$ cat src/rtl/dram_arb_pkg.sv
// Shared types for the DRAM access arbiter: FSM state encoding and requester IDs.
package dram_arb_pkg;
  typedef enum logic [1:0] {IDLE, ISSUE, RD_WAIT, DONE} state_t;

  localparam logic REQ_CPU = 1'b0;
  localparam logic REQ_LD  = 1'b1;
endpackage

$ cat src/rtl/dram_access_arbiter_rr_pick2.sv
// Combinational 2-way round-robin picker: on a tie, grant the requester not served last.
module rr_pick2
  import dram_arb_pkg::*;
(
  input  logic [1:0] req,
  input  logic       last,
  output logic       gnt_id,
  output logic       valid
);
  always_comb begin
    valid  = |req;
    gnt_id = REQ_CPU;
    if (req == 2'b11) gnt_id = ~last;
    else if (req[REQ_LD]) gnt_id = REQ_LD;
  end
endmodule

$ cat src/rtl/dram_access_arbiter.sv
// Round-robin arbiter sharing one DRAM port between controller and loader, one access in flight.
// Define DRAM_ARB_BURST_EN to let the owner chain up to BURST_MAX accesses per grant.
module dram_access_arbiter
  import dram_arb_pkg::*;
#(
  parameter int ADDR_W    = 16,
  parameter int DATA_W    = 8,
  parameter int RD_LAT    = 2,
  parameter int BURST_MAX = 4
) (
  input  logic              clk,
  input  logic              rst_n,
  input  logic              cpu_req,
  input  logic              cpu_we,
  input  logic [ADDR_W-1:0] cpu_addr,
  input  logic [DATA_W-1:0] cpu_wdata,
  output logic              cpu_gnt,
  output logic              cpu_done,
  output logic [DATA_W-1:0] cpu_rdata,
  input  logic              ld_req,
  input  logic              ld_we,
  input  logic [ADDR_W-1:0] ld_addr,
  input  logic [DATA_W-1:0] ld_wdata,
  output logic              ld_gnt,
  output logic              ld_done,
  output logic [DATA_W-1:0] ld_rdata,
  output logic [ADDR_W-1:0] dram_addr,
  output logic [DATA_W-1:0] dram_wdata,
  output logic              dram_read,
  output logic              dram_write,
  input  logic [DATA_W-1:0] dram_rdata,
  output logic              busy
);
  localparam int LW = $clog2(RD_LAT + 1);

  state_t              state, state_nxt;
  logic                owner, we_q, last_served;
  logic [ADDR_W-1:0]   addr_q;
  logic [DATA_W-1:0]   wdata_q;
  logic [LW-1:0]       lat_cnt;
  logic                pick_id, pick_vld, load, sel, rd_last, on_port;

  rr_pick2 u_pick (
    .req    ({ld_req, cpu_req}),
    .last   (last_served),
    .gnt_id (pick_id),
    .valid  (pick_vld)
  );

`ifdef DRAM_ARB_BURST_EN
  localparam int BW = (BURST_MAX > 1) ? $clog2(BURST_MAX) : 1;
  logic [BW-1:0] burst_cnt;
  logic          own_req, burst_go;
  assign own_req  = (owner == REQ_LD) ? ld_req : cpu_req;
  assign burst_go = own_req && (burst_cnt < BW'(BURST_MAX - 1));
`endif

  // A burst re-latches the current owner in DONE; otherwise the picker decides in IDLE.
  assign sel     = (state == DONE) ? owner : pick_id;
  assign rd_last = !we_q && (((state == ISSUE) && (RD_LAT == 1)) ||
                             ((state == RD_WAIT) && (lat_cnt == LW'(RD_LAT - 1))));

  always_comb begin
    state_nxt = state;
    load      = 1'b0;
    case (state)
      IDLE:    if (pick_vld) begin state_nxt = ISSUE; load = 1'b1; end
      ISSUE:   state_nxt = (we_q || RD_LAT == 1) ? DONE : RD_WAIT;
      RD_WAIT: if (rd_last) state_nxt = DONE;
      DONE: begin
        state_nxt = IDLE;
`ifdef DRAM_ARB_BURST_EN
        if (burst_go) begin state_nxt = ISSUE; load = 1'b1; end
`endif
      end
      default: state_nxt = IDLE;
    endcase
  end

  always_ff @(posedge clk or negedge rst_n) begin
    if (!rst_n) begin
      state       <= IDLE;
      owner       <= REQ_CPU;
      we_q        <= 1'b0;
      addr_q      <= '0;
      wdata_q     <= '0;
      lat_cnt     <= '0;
      last_served <= REQ_LD;
      cpu_rdata   <= '0;
      ld_rdata    <= '0;
    end else begin
      state <= state_nxt;
      if (load) begin
        owner   <= sel;
        we_q    <= (sel == REQ_LD) ? ld_we    : cpu_we;
        addr_q  <= (sel == REQ_LD) ? ld_addr  : cpu_addr;
        wdata_q <= (sel == REQ_LD) ? ld_wdata : cpu_wdata;
      end
      if (state == ISSUE) lat_cnt <= LW'(1);
      else if (state == RD_WAIT) lat_cnt <= lat_cnt + LW'(1);
      if (rd_last) begin
        if (owner == REQ_LD) ld_rdata <= dram_rdata;
        else cpu_rdata <= dram_rdata;
      end
      if (state == DONE) last_served <= owner;
    end
  end

`ifdef DRAM_ARB_BURST_EN
  always_ff @(posedge clk or negedge rst_n) begin
    if (!rst_n) burst_cnt <= '0;
    else if (state == DONE) burst_cnt <= burst_go ? burst_cnt + BW'(1) : '0;
  end
`endif

  assign on_port    = (state == ISSUE) || (state == RD_WAIT);
  assign busy       = (state != IDLE);
  assign cpu_gnt    = busy && (owner == REQ_CPU);
  assign ld_gnt     = busy && (owner == REQ_LD);
  assign cpu_done   = (state == DONE) && (owner == REQ_CPU);
  assign ld_done    = (state == DONE) && (owner == REQ_LD);
  assign dram_write = (state == ISSUE) && we_q;
  assign dram_read  = on_port && !we_q;
  assign dram_addr  = on_port ? addr_q  : '0;
  assign dram_wdata = on_port ? wdata_q : '0;
endmodule

$ cat config.mk
export PLATFORM = asap7
export DESIGN_NAME = dram_access_arbiter
export DESIGN_NICKNAME = d
export VERILOG_FILES = /design/src/rtl/dram_arb_pkg.sv /design/src/rtl/dram_access_arbiter_rr_pick2.sv /design/src/rtl/dram_access_arbiter.sv
export SDC_FILE = /design/constraint.sdc
export NUM_CORES = 1
export LEC_CHECK = 0
export BUFFER_PORTS_ARGS = -buffer_cell BUFx3_ASAP7_75t_R
export CORE_MARGIN = 1.2
export CORE_UTILIZATION = 53
export CORNER = BC
export DETAILED_ROUTE_END_ITERATION = 8
export MAX_ROUTING_LAYER = M5
export PLACE_DENSITY = 0.83
export SLEW_MARGIN = 15
export SYNTH_ARGS = -nofsm -noshare
export SYNTH_HDL_FRONTEND = slang
export SYNTH_SLANG_ARGS = --single-unit
$ cat constraint.sdc
# times in ps, capacitances in fF
create_clock -name clk -period 274 [get_ports clk]
set_input_delay 82.2 -clock clk [delete_from_list [all_inputs] [get_ports clk]]
set_output_delay 82.2 -clock clk [all_outputs]
set_load 1 [all_outputs]
$ cat asap7_excerpts/config.mk
# Excerpt of asap7/config.mk
# The design's config.mk overrides what is set with ?=.
export DONT_USE_CELLS          = *x1p*_ASAP7* *xp*_ASAP7*
export DONT_USE_CELLS          += SDF* ICG*
export IO_PLACER_H             ?= M4
export IO_PLACER_V             ?= M5
export MIN_ROUTING_LAYER       ?= M2
export MIN_CLK_ROUTING_LAYER   ?= M4
export MAX_ROUTING_LAYER       ?= M7
$ cat asap7_excerpts/tech.lef
# Excerpt of asap7/lef/asap7_tech_1x_201209.lef
LAYER M1
  TYPE ROUTING ;
  DIRECTION VERTICAL ;
  PITCH 0.036 ;
  WIDTH 0.018 ;
END M1
LAYER M2
  TYPE ROUTING ;
  DIRECTION HORIZONTAL ;
  WIDTH 0.018 ;
  PITCH 0.045 0.036 ;
END M2
LAYER M3
  TYPE ROUTING ;
  DIRECTION VERTICAL ;
  PITCH 0.036 ;
  WIDTH 0.018 ;
END M3
LAYER M4
  TYPE ROUTING ;
  DIRECTION HORIZONTAL ;
  PITCH 0.048 ;
  WIDTH 0.024 ;
END M4
LAYER M5
  TYPE ROUTING ;
  DIRECTION VERTICAL ;
  PITCH 0.048 ;
  WIDTH 0.024 ;
END M5
LAYER M6
  TYPE ROUTING ;
  DIRECTION HORIZONTAL ;
  PITCH 0.064 ;
  WIDTH 0.032 ;
END M6
LAYER M7
  TYPE ROUTING ;
  DIRECTION VERTICAL ;
  PITCH 0.064 ;
  WIDTH 0.032 ;
  TYPE ROUTING ;
  DIRECTION VERTICAL ;
END M7
# Excerpt of asap7/lef/asap7sc7p5t_28_R_1x_220121a.lef
SITE asap7sc7p5t
  CLASS CORE ;
  SIZE 0.054 BY 0.270 ;
END asap7sc7p5t
$ cat asap7_excerpts/setRC.tcl
# Excerpt of asap7/setRC.tcl
# kohm/um and fF/um, for estimates until the routed wires are extracted.
set_layer_rc -layer M2 -resistance 4.62311E-02 -capacitance 1.84542E-01
set_layer_rc -layer M3 -resistance 3.63251E-02 -capacitance 1.53955E-01
set_layer_rc -layer M4 -resistance 2.03083E-02 -capacitance 1.89434E-01
set_layer_rc -layer M5 -resistance 1.93005E-02 -capacitance 1.71593E-01
set_layer_rc -layer M6 -resistance 1.18619E-02 -capacitance 1.76146E-01
set_layer_rc -layer M7 -resistance 1.25311E-02 -capacitance 1.47030E-01
set_wire_rc -signal -resistance 3.23151E-02 -capacitance 1.73323E-01
set_wire_rc -clock -resistance 5.13971E-02 -capacitance 1.44549E-01
$ cat asap7_excerpts/cells.lib
/* Excerpt of the cell library that the flow read, with its values unchanged. Cells: for some kinds
   of gate, the type with the most instances after synthesis of the first run. Some cells of the
   worst setup path after layout of the first run are included. Delay tables are given for some arcs
   of that path, cut to the rows and columns near its slews and loads. Of an arc's conditions, only
   those that set its delay on the path are kept. Further tables are examples, with their first few
   index points only. Units and nominal conditions, the same in each file, are given once.
   Everything else is left out. */
/* asap7/lib/NLDM/asap7sc7p5t_AO_RVT_FF_nldm_211120.lib.gz */
library (asap7sc7p5t_AO_RVT_FF_nldm_211120) {
  delay_model : table_lookup;
  capacitive_load_unit (1,ff);
  leakage_power_unit : "1pW";
  time_unit : "1ps";
  voltage_unit : "1V";
  input_threshold_pct_fall : 50;
  input_threshold_pct_rise : 50;
  nom_temperature : 0;
  nom_voltage : 0.77;
  output_threshold_pct_fall : 50;
  output_threshold_pct_rise : 50;
  slew_lower_threshold_pct_fall : 10;
  slew_lower_threshold_pct_rise : 10;
  slew_upper_threshold_pct_fall : 90;
  slew_upper_threshold_pct_rise : 90;
  operating_conditions (PVT_0P77V_0C) {
    process : 1;
    temperature : 0;
    voltage : 0.77;
  }
  cell (AO21x1_ASAP7_75t_R) {
    area : 0.08748;
    leakage_power () {
      value : 82.0151;
    }
    pin (Y) {
      direction : output;
      function : "(A1 * A2) + (B)";
    }
    pin (A1) {
      direction : input;
      capacitance : 0.620008;
      rise_capacitance : 0.620008;
      fall_capacitance : 0.611597;
    }
    pin (A2) {
      direction : input;
      capacitance : 0.634173;
      rise_capacitance : 0.634173;
      fall_capacitance : 0.634001;
    }
    pin (B) {
      direction : input;
      capacitance : 0.634463;
      rise_capacitance : 0.626818;
      fall_capacitance : 0.634463;
    }
  }
}
/* asap7/lib/NLDM/asap7sc7p5t_INVBUF_RVT_FF_nldm_220122.lib.gz */
library (asap7sc7p5t_INVBUF_RVT_FF_nldm_211120) {
  lu_table_template (delay_template_7x7_x1) {
    variable_1 : input_net_transition;
    variable_2 : total_output_net_capacitance;
  }
  cell (BUFx3_ASAP7_75t_R) {
    area : 0.08748;
    pin (Y) {
      direction : output;
      function : "A";
      timing () {
        related_pin : "A";
        timing_sense : positive_unate;
        timing_type : combinational;
        cell_rise (delay_template_7x7_x1) {
          index_1 ("10, 20, 40, 80");
          index_2 ("1.44, 2.88, 5.76");
          values ( \
            "13.1278, 14.7776, 17.6644", \
            "15.8255, 17.495, 20.3944", \
            "19.397, 21.1285, 24.0605", \
            "24.01, 25.8579, 28.8689" \
          );
        }
      }
    }
    pin (A) {
      direction : input;
      capacitance : 0.693513;
      rise_capacitance : 0.693366;
      fall_capacitance : 0.693513;
    }
  }
}
/* asap7/lib/NLDM/asap7sc7p5t_OA_RVT_FF_nldm_211120.lib.gz */
library (asap7sc7p5t_OA_RVT_FF_nldm_211120) {
  cell (OA21x2_ASAP7_75t_R) {
    area : 0.10206;
    leakage_power () {
      value : 118.393;
    }
    pin (Y) {
      direction : output;
      function : "(A1 * B) + (A2 * B)";
    }
    pin (A1) {
      direction : input;
      capacitance : 0.618357;
      rise_capacitance : 0.61012;
      fall_capacitance : 0.618357;
    }
    pin (A2) {
      direction : input;
      capacitance : 0.64849;
      rise_capacitance : 0.64849;
      fall_capacitance : 0.648421;
    }
    pin (B) {
      direction : input;
      capacitance : 0.636321;
      rise_capacitance : 0.636321;
      fall_capacitance : 0.629252;
    }
  }
}
/* asap7/lib/NLDM/asap7sc7p5t_SIMPLE_RVT_FF_nldm_211120.lib.gz */
library (asap7sc7p5t_SIMPLE_RVT_FF_nldm_250407) {
  lu_table_template (delay_template_7x7) {
    variable_1 : input_net_transition;
    variable_2 : total_output_net_capacitance;
  }
  cell (AND2x2_ASAP7_75t_R) {
    area : 0.08748;
    cell_leakage_power : 91.3895;
    leakage_power () {
      value : 91.3895;
    }
    pin (Y) {
      direction : output;
      function : "(A * B)";
    }
    pin (A) {
      direction : input;
      capacitance : 0.565527;
      rise_capacitance : 0.565527;
      fall_capacitance : 0.554236;
    }
    pin (B) {
      direction : input;
      capacitance : 0.577011;
      rise_capacitance : 0.576139;
      fall_capacitance : 0.577011;
    }
  }
  cell (NOR2x1_ASAP7_75t_R) {
    area : 0.08748;
    cell_leakage_power : 45.8729;
    leakage_power () {
      value : 45.8729;
    }
    pin (Y) {
      direction : output;
      function : "(!A * !B)";
      timing () {
        related_pin : "B";
        timing_sense : negative_unate;
        timing_type : combinational;
        cell_rise (delay_template_7x7) {
          index_1 ("40, 80");
          index_2 ("0.72, 1.44, 2.88");
          values ( \
            "11.4874, 15.1058, 20.9371", \
            "14.5919, 19.3293, 27.0275" \
          );
        }
      }
    }
    pin (A) {
      direction : input;
      capacitance : 1.08944;
      rise_capacitance : 1.05275;
      fall_capacitance : 1.08944;
    }
    pin (B) {
      direction : input;
      capacitance : 1.10419;
      rise_capacitance : 1.10419;
      fall_capacitance : 1.10223;
    }
  }
  cell (XNOR2x2_ASAP7_75t_R) {
    area : 0.16038;
    pin (Y) {
      direction : output;
      function : "(A * B) + (!A * !B)";
      timing () {
        related_pin : "A";
        timing_sense : negative_unate;
        timing_type : combinational;
        when : "!B";
        cell_fall (delay_template_7x7) {
          index_1 ("5, 10");
          index_2 ("11.52, 23.04");
          values ( \
            "38.5951, 52.3085", \
            "40.0431, 53.757" \
          );
        }
      }
    }
    pin (A) {
      direction : input;
      capacitance : 1.08224;
      rise_capacitance : 1.07583;
      fall_capacitance : 1.08224;
    }
    pin (B) {
      direction : input;
      capacitance : 1.01434;
      rise_capacitance : 1.01434;
      fall_capacitance : 0.918217;
    }
  }
}
/* asap7/lib/NLDM/asap7sc7p5t_SEQ_RVT_FF_nldm_220123.lib */
library (asap7sc7p5t_SEQ_RVT_FF_nldm_220123) {
  lu_table_template (delay_template_7x7) {
    variable_1 : input_net_transition;
    variable_2 : total_output_net_capacitance;
  }
  power_lut_template (passive_power_template_7x1) {
    variable_1 : input_transition_time;
  }
  cell (DFFASRHQNx1_ASAP7_75t_R) {
    area : 0.37908;
    leakage_power () {
      value : 190.671;
    }
    pin (QN) {
      direction : output;
      function : "IQN";
      timing () {
        related_pin : "CLK";
        timing_sense : non_unate;
        timing_type : rising_edge;
        cell_rise (delay_template_7x7) {
          index_1 ("20, 40, 80");
          index_2 ("0.72, 1.44, 2.88");
          values ( \
            "41.1668, 44.7092, 50.5411", \
            "45.1073, 48.6359, 54.4694", \
            "50.24, 53.786, 59.6159" \
          );
        }
      }
    }
    pin (CLK) {
      direction : input;
      capacitance : 0.503152;
      rise_capacitance : 0.503152;
      fall_capacitance : 0.502958;
      internal_power () {
        when : "(!D * !RESETN * !SETN * !QN)";
        rise_power (passive_power_template_7x1) {
          index_1 ("5, 10");
          values ( \
            "0.3345, 0.32966" \
          );
        }
      }
    }
    pin (D) {
      direction : input;
      capacitance : 0.623429;
      rise_capacitance : 0.623429;
      fall_capacitance : 0.620511;
    }
    pin (RESETN) {
      direction : input;
      capacitance : 0.802909;
      rise_capacitance : 0.802909;
      fall_capacitance : 0.800303;
    }
    pin (SETN) {
      direction : input;
      capacitance : 1.16446;
      rise_capacitance : 1.16211;
      fall_capacitance : 1.16446;
    }
    ff (IQN,IQNN) {
      clear : "!SETN";
      clocked_on : "CLK";
      next_state : "!D";
      preset : "!RESETN";
    }
  }
}
The excerpt's cells in the synthesized netlist of the first run
- instances and area (library cell ; number ; area of all instances (um^2)):
    OA21x2 ; 60 ; 6.124
    DFFASRHQNx1 ; 47 ; 17.817
    AO21x1 ; 39 ; 3.412
    NOR2x1 ; 28 ; 2.449
    AND2x2 ; 27 ; 2.362
    BUFx3 ; 7 ; 0.612
    XNOR2x2 ; 1 ; 0.160
    other types (15) ; 128 ; 11.052
    all cells ; 337 ; 43.988

Worst setup path after layout of the first run, arc by arc
Loads are pin plus wire capacitance. Wire resistance can move a delay away from a plain table lookup.
- path type: register to output
- clock arrival at the launching flip-flop: 41.3 ps
- arc by arc (library cell ; arc ; transitions ; input wire delay (ps) ; input slew (ps) ; output load (fF) ; cell delay (ps) ; output arrival (ps)):
    DFFASRHQNx1 ; CLK to QN ; rise to rise ; 0.0 ; 32.8 ; 2.22 ; 50.3 ; 91.7
    BUFx3 ; A to Y ; rise to rise ; 0.1 ; 23.6 ; 1.14 ; 16.1 ; 107.9
    XNOR2x2 ; A to Y ; rise to fall ; 0.1 ; 6.2 ; 17.43 ; 43.5 ; 151.5
    NOR2x1 ; B to Y ; fall to rise ; 4.4 ; 53.9 ; 0.81 ; 13.1 ; 168.9
    BUFx3 ; A to Y ; rise to rise ; 0.1 ; 16.9 ; 1.34 ; 14.8 ; 183.8
- arrival: 184.0 ps
- data required time: 191.8 ps
- slack: 7.8 ps

==> impl_metrics.env, run 1 <==
export IMPL_synth_warnings=1
export IMPL_dr_total_vias=3598
export IMPL_track_usage=0.1203
export IMPL_clkTransAtPathRegs_ps=33
export IMPL_nNetsFinal=545
export IMPL_fin_skew_ps=3.724
export IMPL_grt_remaining_overflow=0
export IMPL_grt_pass1_wl_mm=1.620
export IMPL_hold_buffers=0
export IMPL_io_buffers=108
export IMPL_async_flop_share=1.000
export IMPL_path_delay_family="flip-flops"
export IMPL_seq_area_frac_synth=0.4050
export IMPL_fin_area_sq_um=57.26
export IMPL_relSlewSlack=0.6646
export IMPL_drc_errors=0
export IMPL_dp_slack_ps=45.94
export IMPL_clock_path_buffers=2
export IMPL_cts_buffers=5
export IMPL_startpoint_type="register"
export IMPL_grt_max_degree=48
export IMPL_clock_sinks=47
export IMPL_start_util=0.5475
export IMPL_power_mw=1.927
export IMPL_worst_pin_slew_ps=107.3
export IMPL_cp_slowest_stage_delay_ps=50
export IMPL_synth_cells=337
export IMPL_crit_path_frequent_cell="BUFx3"
export IMPL_die_h_um=11.51
export IMPL_p_sw_frac=0.3866
export IMPL_internal_power_mw=1.182
export IMPL_cts_tree="built"
export IMPL_rsz0062_at_grt="true"
export IMPL_hold_viol=0
export IMPL_drtIter0Drc=129
export IMPL_p_leak_nw=31.00
export IMPL_setup_violations=0
export IMPL_vias_per_cell=6.542
export IMPL_dp_hpwl_um=735.6
export IMPL_synth_common_cells="OA21x2 (60), DFFASRHQNx1 (47), AO21x1 (39)"
export IMPL_synth_seq_cells=47
export IMPL_wl_per_cell_um=1.844
export IMPL_crit_buf_inv=2
export IMPL_drtAntennaViolNets=0
export IMPL_critPathKind="reg2out"
export IMPL_slew_viol_final=0
export IMPL_yosys_area_top_type="DFFASRHQNx1"
export IMPL_crit_fanout=13
export IMPL_crit_chain="BUFx3 > XNOR2x2 > NOR2x1 > BUFx3"
export IMPL_crit_slowest_cell="DFFASRHQNx1"
export IMPL_fp_row_count=33
export IMPL_die_area_sq_um=132.5
export IMPL_drive_gt1_frac=0.5165
export IMPL_areaGrowthSynthToFinish_pct=30.16
export IMPL_fp_coreArea_sq_um=80.35
export IMPL_htree_num_levels=2
export IMPL_max_vdd_ir_drop_uv=9592
export IMPL_cp_data_required_time_ps=192
export IMPL_max_freq_mhz=3756
export IMPL_avgSynthCellArea_sq_um=0.1305
export IMPL_finalCritPeriodShare=0.9716
export IMPL_cts_root_buf="BUFx2"
export IMPL_clockPowerShare=0.071
export IMPL_p_switching_uw=745.0
export IMPL_grt_pass1_vias=3377
export IMPL_drv_cap=0
export IMPL_drt_pass1_iterations=4
export IMPL_power_frac_comb=0.641
export IMPL_synth_top_area_frac=0.4050
export IMPL_critPathCaptureType="output pin"
export IMPL_clkLatencyLatePin_ps=41
export IMPL_diodes=0
export IMPL_synthDistinctLibCells=22
export IMPL_gp_congestion=0.5876
export IMPL_hold_class="reg2reg"
export IMPL_finalCriticalPeriod_ps=266.2
export IMPL_drt_total_wl_mm=1.014
export IMPL_setup_slack_ps=7.780
export IMPL_synth_area_top_cells="DFFASRHQNx1 (41%), OA21x2 (14%), AO21x1 (7.8%)"
export IMPL_fill_cells=450
export IMPL_io_pins=109
export IMPL_power_density_mw_per_mm2=33650
export IMPL_seqPwrFrac=0.288
export IMPL_cp_arrival_ps=184
export IMPL_synth_most_common_cell="OA21x2"
export IMPL_dieWidth_um=11.51
export IMPL_syn_area_sq_um=43.99
export IMPL_status="finished clean"
export IMPL_ys_flop_type="DFFASRHQNx1"
export IMPL_placed_area_sq_um=55.77
==> power groups by stage <==
stage	clock [mW]	sequential, mW	combinational (mW)
after floorplan	0	0.552	0.873
after global placement	0	0.560	1.18
after detailed placement	0	0.560	1.19
after CTS	0.138	0.556	1.20
after global routing	0.147	0.562	1.29
final	0.137	0.555	1.24
==> registers in the layout, indices dropped and copies added (netlist names), 2 cells and up <==
name / cells
cpu_rdata: 8
ld_rdata: 8
wdata_q: 8
lat_cnt: 2
addr_q: 16
state: 2
==> what timing repair did <==
action                     in CTS  in global routing
setup endpoints to repair      25                  4
gates resized for setup         3                  4
setup buffers                   0                  5
gates cloned                    1                  0
pin swaps                       0                  2
hold endpoints to repair        0                  0
==> worst paths after layout <==
kind,from,to,slack (ps),depth (start not counted)
setup / recovery,state[0]$_DFFE_PN0P_,dram_addr[8],8,4
hold / removal,cpu_rdata[4]$_DFFE_PN0P_,cpu_rdata[4]$_DFFE_PN0P_,49,2
setup reg to reg,state[0]$_DFFE_PN0P_,addr_q[2]$_DFFE_PN0P_,69,6
hold reg to reg,cpu_rdata[4]$_DFFE_PN0P_,cpu_rdata[4]$_DFFE_PN0P_,49,2
max in group asynchronous,rst_n,last_served$_DFFE_PN1P_,177,1
min in group asynchronous,rst_n,cpu_rdata[1]$_DFFE_PN0P_,49,1
==> stage by stage <==
stage / TNS, ps / hold WS [ps] / util / std cells
after floorplan: 0 / 48.41 / - / 383
after global placement: 0 / 48.05 / 0.6941 / 536
after detailed placement: 0 / 48.18 / 0.6941 / 536
after CTS: 0 / 48.90 / 0.7059 / 545
after global routing: -0.9912 / 45.21 / 0.7126 / 550
final: 0 / 48.96 / 0.7126 / 550
==> logic make-up (layout without fill, tap and decap cells) <==
kind of cell	after synthesis	after routing	share of synthesized area
AO/OA/AOI/OAI	127	127	0.2910
AND/OR/NAND/NOR	105	105	0.2154
buffers and inverters	56	156	0.08386
flip-flops	47	47	0.4050
other	1	47	0.0009944
XOR/XNOR	1	2	0.003646
==> area by class of cell <==
type | count | area, sq um | area share
clock inverter | 2 | 0.1895 | 0.003310
tie | 47 | 2.056 | 0.03591
tap | 66 | 1.925 | 0.03361
clock buffer | 6 | 0.5395 | 0.009422
multi-input combinational | 234 | 22.60 | 0.3947
timing repair buffer | 123 | 11.02 | 0.1925
inverter | 25 | 1.108 | 0.01935
sequential | 47 | 17.82 | 0.3112
==> metal layers <==
layer	GRT usage	part of all wire	wire length (um)	vias to the layer above
M5	0.03562	0.051	52	0
M6	-	0	0	0
M1	-	-	-	1377
M4	0.03868	0.12	118	66
M2	0.2060	0.36	369	1882
M7	-	0	0	-
M3	0.1749	0.47	473	273
==> placed cells by master, fill, tap and decap left out <==
cell type    synthesis  final
OR2x2                1      1
BUFx8                0      1
BUFx3                7    118
AND3x1              10     10
BUFx6f               2      4
BUFx5                0      1
INVx5                0      1
AND5x2               1      1
AO21x1              39     39
INVx1               25     24
AND2x2              27     27
NAND2x1             27     27
TIEHIx1              1     47
AND2x4               1      1
OAI21x1              1      1
OR5x1                1      1
OA211x2             26     26
XNOR2x2              1      2
BUFx2               20      5
OA21x2              60     60
INVx2                0      1
OR3x1                9      9
AOI21x1              1      1
NOR2x1              28     28
INVx4                0      1
DFFASRHQNx1         47     47
==> tightest hold or removal path: cells and delay by family, from the launching register on <==
| family | cells | cell delay (ps) |
|---|---|---|
| AO/OA/AOI/OAI | 1 | 16 |
| buffers and inverters | 1 | 7 |
| flip-flops | 1 | 42 |
No activity file was read; power rests on OpenSTA's default activity.
==> run 2: changes to the inputs <==
--- a/config.mk
+++ b/config.mk
@@ -5,13 +5,13 @@
 export SDC_FILE = /design/constraint.sdc
 export NUM_CORES = 1
 export LEC_CHECK = 0
-export BUFFER_PORTS_ARGS = -buffer_cell BUFx3_ASAP7_75t_R
 export CORE_MARGIN = 1.2
-export CORE_UTILIZATION = 53
+export CORE_UTILIZATION = 63
 export CORNER = BC
 export DETAILED_ROUTE_END_ITERATION = 8
+export DONT_BUFFER_PORTS = 1
 export MAX_ROUTING_LAYER = M5
-export PLACE_DENSITY = 0.83
+export PLACE_DENSITY = 0.81
 export SLEW_MARGIN = 15
 export SYNTH_ARGS = -nofsm -noshare
 export SYNTH_HDL_FRONTEND = slang
==> run 2 against run 1 <==
Total power shrank 16%; non-clock buffer count fell by 108; routed wire length down 9.0%; critical path type unchanged; largest cell class unchanged; largest power group unchanged; cell count down 21%; clock skew is 0.60 ps higher.
==> impl_metrics.env, run 2 (synthesis results as in run 1) <==
export IMPL_fin_util=0.7059
export IMPL_drt_total_wl_um=923
export IMPL_critPathCaptureType="output pin"
export IMPL_drv_cap=0
export IMPL_top_register="addr_q"
export IMPL_largest_register_ffs=16
export IMPL_seqPwrFrac=0.347
export IMPL_cts_tree="built"
export IMPL_drtAntennaViolNets=0
export IMPL_drtIter0Drc=91
export IMPL_crit_fanout=33
export IMPL_p_leak_nw=23.50
export IMPL_clock_path_buffers=2
export IMPL_worst_pin_slew_ps=72.51
export IMPL_power_mw=1.612
export IMPL_dr_total_vias=3135
export IMPL_cp_data_required_time_ps=192
export IMPL_finalCritPeriodShare=0.9457
export IMPL_clock_sinks=47
export IMPL_fin_setup_tns_ps=0
export IMPL_diodes=0
export IMPL_max_vdd_ir_drop_uv=8851
export IMPL_grt_pass1_vias=2989
export IMPL_fp_coreArea_sq_um=66.92
export IMPL_crit_slowest_cell="DFFASRHQNx1"
export IMPL_slew_viol_final=0
export IMPL_die_area_sq_um=115.7
export IMPL_grt_remaining_overflow=0
export IMPL_drc_errors=0
export IMPL_die_h_um=10.76
export IMPL_p_switching_uw=676.5
export IMPL_crit_chain="BUFx3 > NAND2x1 > AND2x2"
export IMPL_hold_class="in2async"
export IMPL_io_pins=109
export IMPL_internal_power_uw=935.0
export IMPL_status="finished clean"
export IMPL_drt_pass1_iterations=2
export IMPL_fill_cells=381
export IMPL_startpoint_type="register"
export IMPL_dp_slack_ps=50.39
export IMPL_hold_viol=0
export IMPL_grt_pass1_wl_mm=1.459
export IMPL_cp_slowest_stage_delay_ps=49
export IMPL_finalCriticalPeriod_ps=259.1
export IMPL_critPathKind="reg2out"
export IMPL_dp_hpwl_um=702.4
export IMPL_htree_num_levels=2
export IMPL_setup_violations=0
export IMPL_clockPowerShare=0.074
export IMPL_setup_slack_ps=14.88
export IMPL_regArea_sq_um=17.82
export IMPL_nNetsFinal=436
export IMPL_clkTransAtPathRegs_ps=33
export IMPL_p_sw_frac=0.4198
export IMPL_start_util=0.6573
export IMPL_grt_max_degree=48
export IMPL_vias_per_cell=7.207
export IMPL_fp_row_count=30
export IMPL_final_cell_mix="OA21x2 (60), DFFASRHQNx1 (47), TIEHIx1 (47)"
export IMPL_power_density_mw_per_mm2=34110
export IMPL_gp_congestion=0.5888
export IMPL_dieWidth_um=10.76
export IMPL_rsz0062_at_grt="false"
export IMPL_cts_buffers=5
export IMPL_io_buffers=0
export IMPL_wl_per_cell_um=2.122
export IMPL_fin_skew_ps=4.321
export IMPL_track_usage=0.1303
export IMPL_areaGrowthSynthToFinish_pct=7.391
export IMPL_drive_gt1_frac=0.3733
export IMPL_final_common_cell="OA21x2"
export IMPL_cp_arrival_ps=177
export IMPL_multi_input_area_sq_um=22.44
export IMPL_max_freq_mhz=3859
export IMPL_clkLatencyLatePin_ps=42
export IMPL_relSlewSlack=0.7734
export IMPL_cts_root_buf="BUFx2"
export IMPL_power_frac_comb=0.579
-- run 2: cell types whose count changed in the layout (fill, tap and decap cells not counted) --
cell     change
BUFx5        -1
BUFx8        -1
BUFx6f       -1
BUFx3      -106
XNOR2x2      -1
INVx3        +2
INVx5        -1
INVx2        -1
INVx1        +1
-- run 2: what timing repair did --
item                                   in CTS  in global routing
hold buffers                                0                  0
resized for setup                           0                  0
setup buffers                               0                  2
endpoints found under the hold margin       0                  0
setup endpoints to repair                   0                 16
-- run 2: final cells by class --
type	instances	area share
clock buffers	5	0.007716
clock inverters	3	0.004938
inverters	25	0.02315
multi-input cells	233	0.4750
flip-flops and latches	47	0.3772
well taps	60	0.03704
tie cells	47	0.04352
repair buffers	15	0.03148
-- run 2: routing by layer --
layer  wire length (um)  global-route usage  vias up
M7                    0                   -        -
M6                    0                   -        0
M5                   70             0.04290        0
M4                  128             0.03280       66
M3                  413              0.1926      276
M2                  310              0.2234     1635
M1                    -                   -     1158
-- run 2: final timing paths --
| path | from | to | slack (ps) | depth (start not counted) |
|---|---|---|---|---|
| min in group clk | dram_rdata[5] | cpu_rdata[5]$_DFFE_PN0P_ | 46 | 2 |
| max | state[1]$_DFFE_PN0P_ | ld_gnt | 15 | 3 |
| min | rst_n | cpu_rdata[1]$_DFFE_PN0P_ | 17 | 0 |
| max in group asynchronous | rst_n | last_served$_DFFE_PN1P_ | 232 | 0 |
| max reg2reg | state[1]$_DFFE_PN0P_ | addr_q[12]$_DFFE_PN0P_ | 48 | 5 |
| min reg2reg | addr_q[14]$_DFFE_PN0P_ | addr_q[14]$_DFFE_PN0P_ | 51 | 2 |
-- run 2: worst max-delay path: cells and delay by family (launching register included) --
kind | cells | cell delay [ps]
buf+inv | 1 | 36
flops | 1 | 49
simple gates | 2 | 50
-- run 2: stage by stage --
step | hold slack [ps] | cell area [sq um] | cells
floorplan | 48.41 | 46.00 | 383
global placement | 49.27 | 46.47 | 425
detailed placement | 49.51 | 46.47 | 425
CTS | 17.05 | 47.06 | 433
global route | 14.09 | 47.24 | 435
finish | 17.46 | 47.24 | 435
-- run 2: power groups by stage --
stage          clock (mW)  combinational, mW  sequential [mW]
2_1_floorplan           0              0.873            0.552
3_3_place_gp            0              0.913            0.570
3_5_place_dp            0              0.926            0.571
4_1_cts             0.120              0.928            0.563
5_1_grt             0.129              0.985            0.567
6_report            0.120              0.932            0.559
==> run 3: changes to the inputs <==
--- a/config.mk
+++ b/config.mk
@@ -6,12 +6,12 @@
 export NUM_CORES = 1
 export LEC_CHECK = 0
 export CORE_MARGIN = 1.2
-export CORE_UTILIZATION = 63
+export CORE_UTILIZATION = 50
 export CORNER = BC
 export DETAILED_ROUTE_END_ITERATION = 8
 export DONT_BUFFER_PORTS = 1
 export MAX_ROUTING_LAYER = M5
-export PLACE_DENSITY = 0.81
+export PLACE_DENSITY = 0.68
 export SLEW_MARGIN = 15
 export SYNTH_ARGS = -nofsm -noshare
 export SYNTH_HDL_FRONTEND = slang
==> run 3 against run 2 <==
Routed wire length is 3.6% higher; global-route usage fell by 2.2 points; clock power grew 39%; register-to-register slack gained 13 ps; first-iteration DRC count down 30%; sequential share of layout area shrank 0.15 points; maximum frequency is essentially flat; sequential power decreased by 0.9%; cell count up 0.69%; clock skew is 0.25 ps lower; via count is 0.73% lower; non-clock buffer count decreased by 5; critical endpoint is now dram_write.
==> impl_metrics.env, run 3 (synthesis results as in run 1) <==
export IMPL_status="finished clean"
export IMPL_crit_buf_inv=2
export IMPL_hold_class="in2async"
export IMPL_relSlewSlack=0.7823
export IMPL_crit_fanout=31
export IMPL_io_pins=109
export IMPL_wl_per_cell_um=2.183
export IMPL_rr_endpoint="addr_q[2]$_DFFE_PN0P_"
export IMPL_cts_tree="built"
export IMPL_drt_total_wl_um=956
export IMPL_critPathKind="reg2out"
export IMPL_power_frac_comb=0.558
export IMPL_final_common_cell="OA21x2"
export IMPL_fill_cells=496
export IMPL_crit_chain="BUFx3 > INVx1 > AND3x1"
export IMPL_startpoint_type="register"
export IMPL_drv_cap=0
export IMPL_top_register="addr_q"
export IMPL_cp_slowest_stage_delay_ps=49
export IMPL_max_vdd_ir_drop_uv=8273
export IMPL_diodes=0
export IMPL_drtAntennaViolNets=0
export IMPL_cts_root_buf="BUFx2"
export IMPL_power_density_mw_per_mm2=34400
export IMPL_clkTransAtPathRegs_ps=34
export IMPL_fp_row_count=34
export IMPL_reg2regPathDepth=6
export IMPL_fin_skew_ps=4.070
export IMPL_grt_remaining_overflow=0
export IMPL_drc_errors=0
export IMPL_grt_pass1_vias=2945
export IMPL_drtIter0Drc=64
export IMPL_setup_violations=0
export IMPL_power_mw=1.632
export IMPL_grt_max_degree=48
export IMPL_clock_sinks=47
export IMPL_max_freq_mhz=3856
export IMPL_io_buffers=0
export IMPL_clockPowerShare=0.102
export IMPL_fin_setup_tns_ps=0
export IMPL_rsz0062_at_grt="false"
export IMPL_crit_slowest_cell="DFFASRHQNx1"
export IMPL_start_util=0.5159
export IMPL_hold_buffers=0
export IMPL_clkLatencyLatePin_ps=42
export IMPL_largest_register_ffs=16
export IMPL_worst_pin_slew_ps=69.66
export IMPL_finalCritPeriodShare=0.9464
export IMPL_cp_arrival_ps=177
export IMPL_track_usage=0.1086
export IMPL_p_switching_uw=667.4
export IMPL_path_delay_family="buffers and inverters"
export IMPL_r2r_slack_ps=61
export IMPL_drive_gt1_frac=0.3676
export IMPL_critPathCaptureType="output pin"
export IMPL_die_area_sq_um=138.7
export IMPL_grt_pass1_wl_mm=1.486
export IMPL_finalCriticalPeriod_ps=259.3
export IMPL_final_cell_mix="OA21x2 (60), DFFASRHQNx1 (47), TIEHIx1 (47)"
export IMPL_p_leak_nw=23.51
export IMPL_areaGrowthSynthToFinish_pct=7.822
export IMPL_clock_path_buffers=2
export IMPL_drt_pass1_iterations=4
export IMPL_gp_congestion=0.5748
export IMPL_dieWidth_um=11.78
export IMPL_vias_per_cell=7.105
export IMPL_dr_total_vias=3112
export IMPL_htree_num_levels=2
export IMPL_post_cts_setup_buffer_count=0
export IMPL_nNetsFinal=431
export IMPL_cp_data_required_time_ps=192
export IMPL_seqPwrFrac=0.339
export IMPL_reg2reg_from="state[1]$_DFFE_PN0P_"
export IMPL_p_sw_frac=0.4091
export IMPL_slew_viol_final=0
export IMPL_hold_viol=0
export IMPL_die_h_um=11.78
export IMPL_internal_power_uw=964.1
export IMPL_fp_coreArea_sq_um=85.26
export IMPL_dp_hpwl_um=681.5
export IMPL_cts_buffers=5
-- run 3: cell types whose count changed in the layout (fill, tap and decap cells not counted), sizes merged --
cell / delta
INV: -2
BUF: -3
-- run 3: how the worst max path moves through the flow --
stage	startpoint	end	slack [ps]	depth (start not counted)
6_report	state[0]$_DFFE_PN0P_	dram_write	15	3
5_1_grt	state[0]$_DFFE_PN0P_	dram_write	5	3
4_1_cts	state[1]$_DFFE_PN0P_	ld_gnt	12	3
3_5_place_dp	cpu_req	addr_q[15]$_DFFE_PN0P_	62	5
3_3_place_gp	cpu_req	addr_q[15]$_DFFE_PN0P_	63	5
2_1_floorplan	state[1]$_DFFE_PN0P_	dram_addr[0]	39	4
-- run 3: routing by layer --
layer  GRT usage  routed length, um
M7             -                  0
M6             -                  0
M5       0.03907                 77
M4       0.03637                111
M3        0.1451                404
M2        0.1929                362
-- run 3: worst reg2reg max path: cells and delay by family (launching register included) --
kind	cells	stage delay (ps)
buffers and inverters	2	66
AO/OA/AOI/OAI	2	28
flip-flops	1	49
AND/OR/NAND/NOR	2	57
-- run 3: layout make-up --
| type | count | area [sq um] | share of cell area |
|---|---|---|---|
| Inverter | 25 | 1.094 | 0.02306 |
| Sequential cell | 47 | 17.82 | 0.3757 |
| Tie cell | 47 | 2.056 | 0.04334 |
| Multi-Input combinational cell | 233 | 22.50 | 0.4743 |
| Clock inverter | 1 | 0.1021 | 0.002152 |
| Tap cell | 68 | 1.983 | 0.04181 |
| Clock buffer | 7 | 0.8311 | 0.01752 |
| Timing Repair Buffer | 10 | 1.050 | 0.02213 |
-- run 3: what timing repair did --
action                                  in CTS  in global routing
endpoints found under the setup margin       0                  2
endpoints found under the hold margin        0                  0
resized for setup                            0                  1
-- run 3: per-stage QoR --
| step | hold WS, ps | instance area [sq um] | instances | utilization | setup WS [ps] |
|---|---|---|---|---|---|
| after floorplan | 48.41 | 46.00 | 383 | - | 38.81 |
| after global placement | 49.79 | 46.44 | 430 | 0.5446 | 63.39 |
| after detailed placement | 49.40 | 46.44 | 430 | 0.5446 | 61.75 |
| after CTS | 15.77 | 47.37 | 438 | 0.5556 | 11.59 |
| after global routing | 12.80 | 47.43 | 438 | 0.5563 | 4.663 |
| final | 16.39 | 47.43 | 438 | 0.5563 | 14.70 |
-- run 3: power by group through the flow --
stage / clock, mW / combinational (mW) / sequential, mW
6_report: 0.167 / 0.911 / 0.554
5_1_grt: 0.176 / 0.965 / 0.563
4_1_cts: 0.169 / 0.919 / 0.555
3_5_place_dp: 0 / 0.916 / 0.563
3_3_place_gp: 0 / 0.909 / 0.562
2_1_floorplan: 0 / 0.873 / 0.552
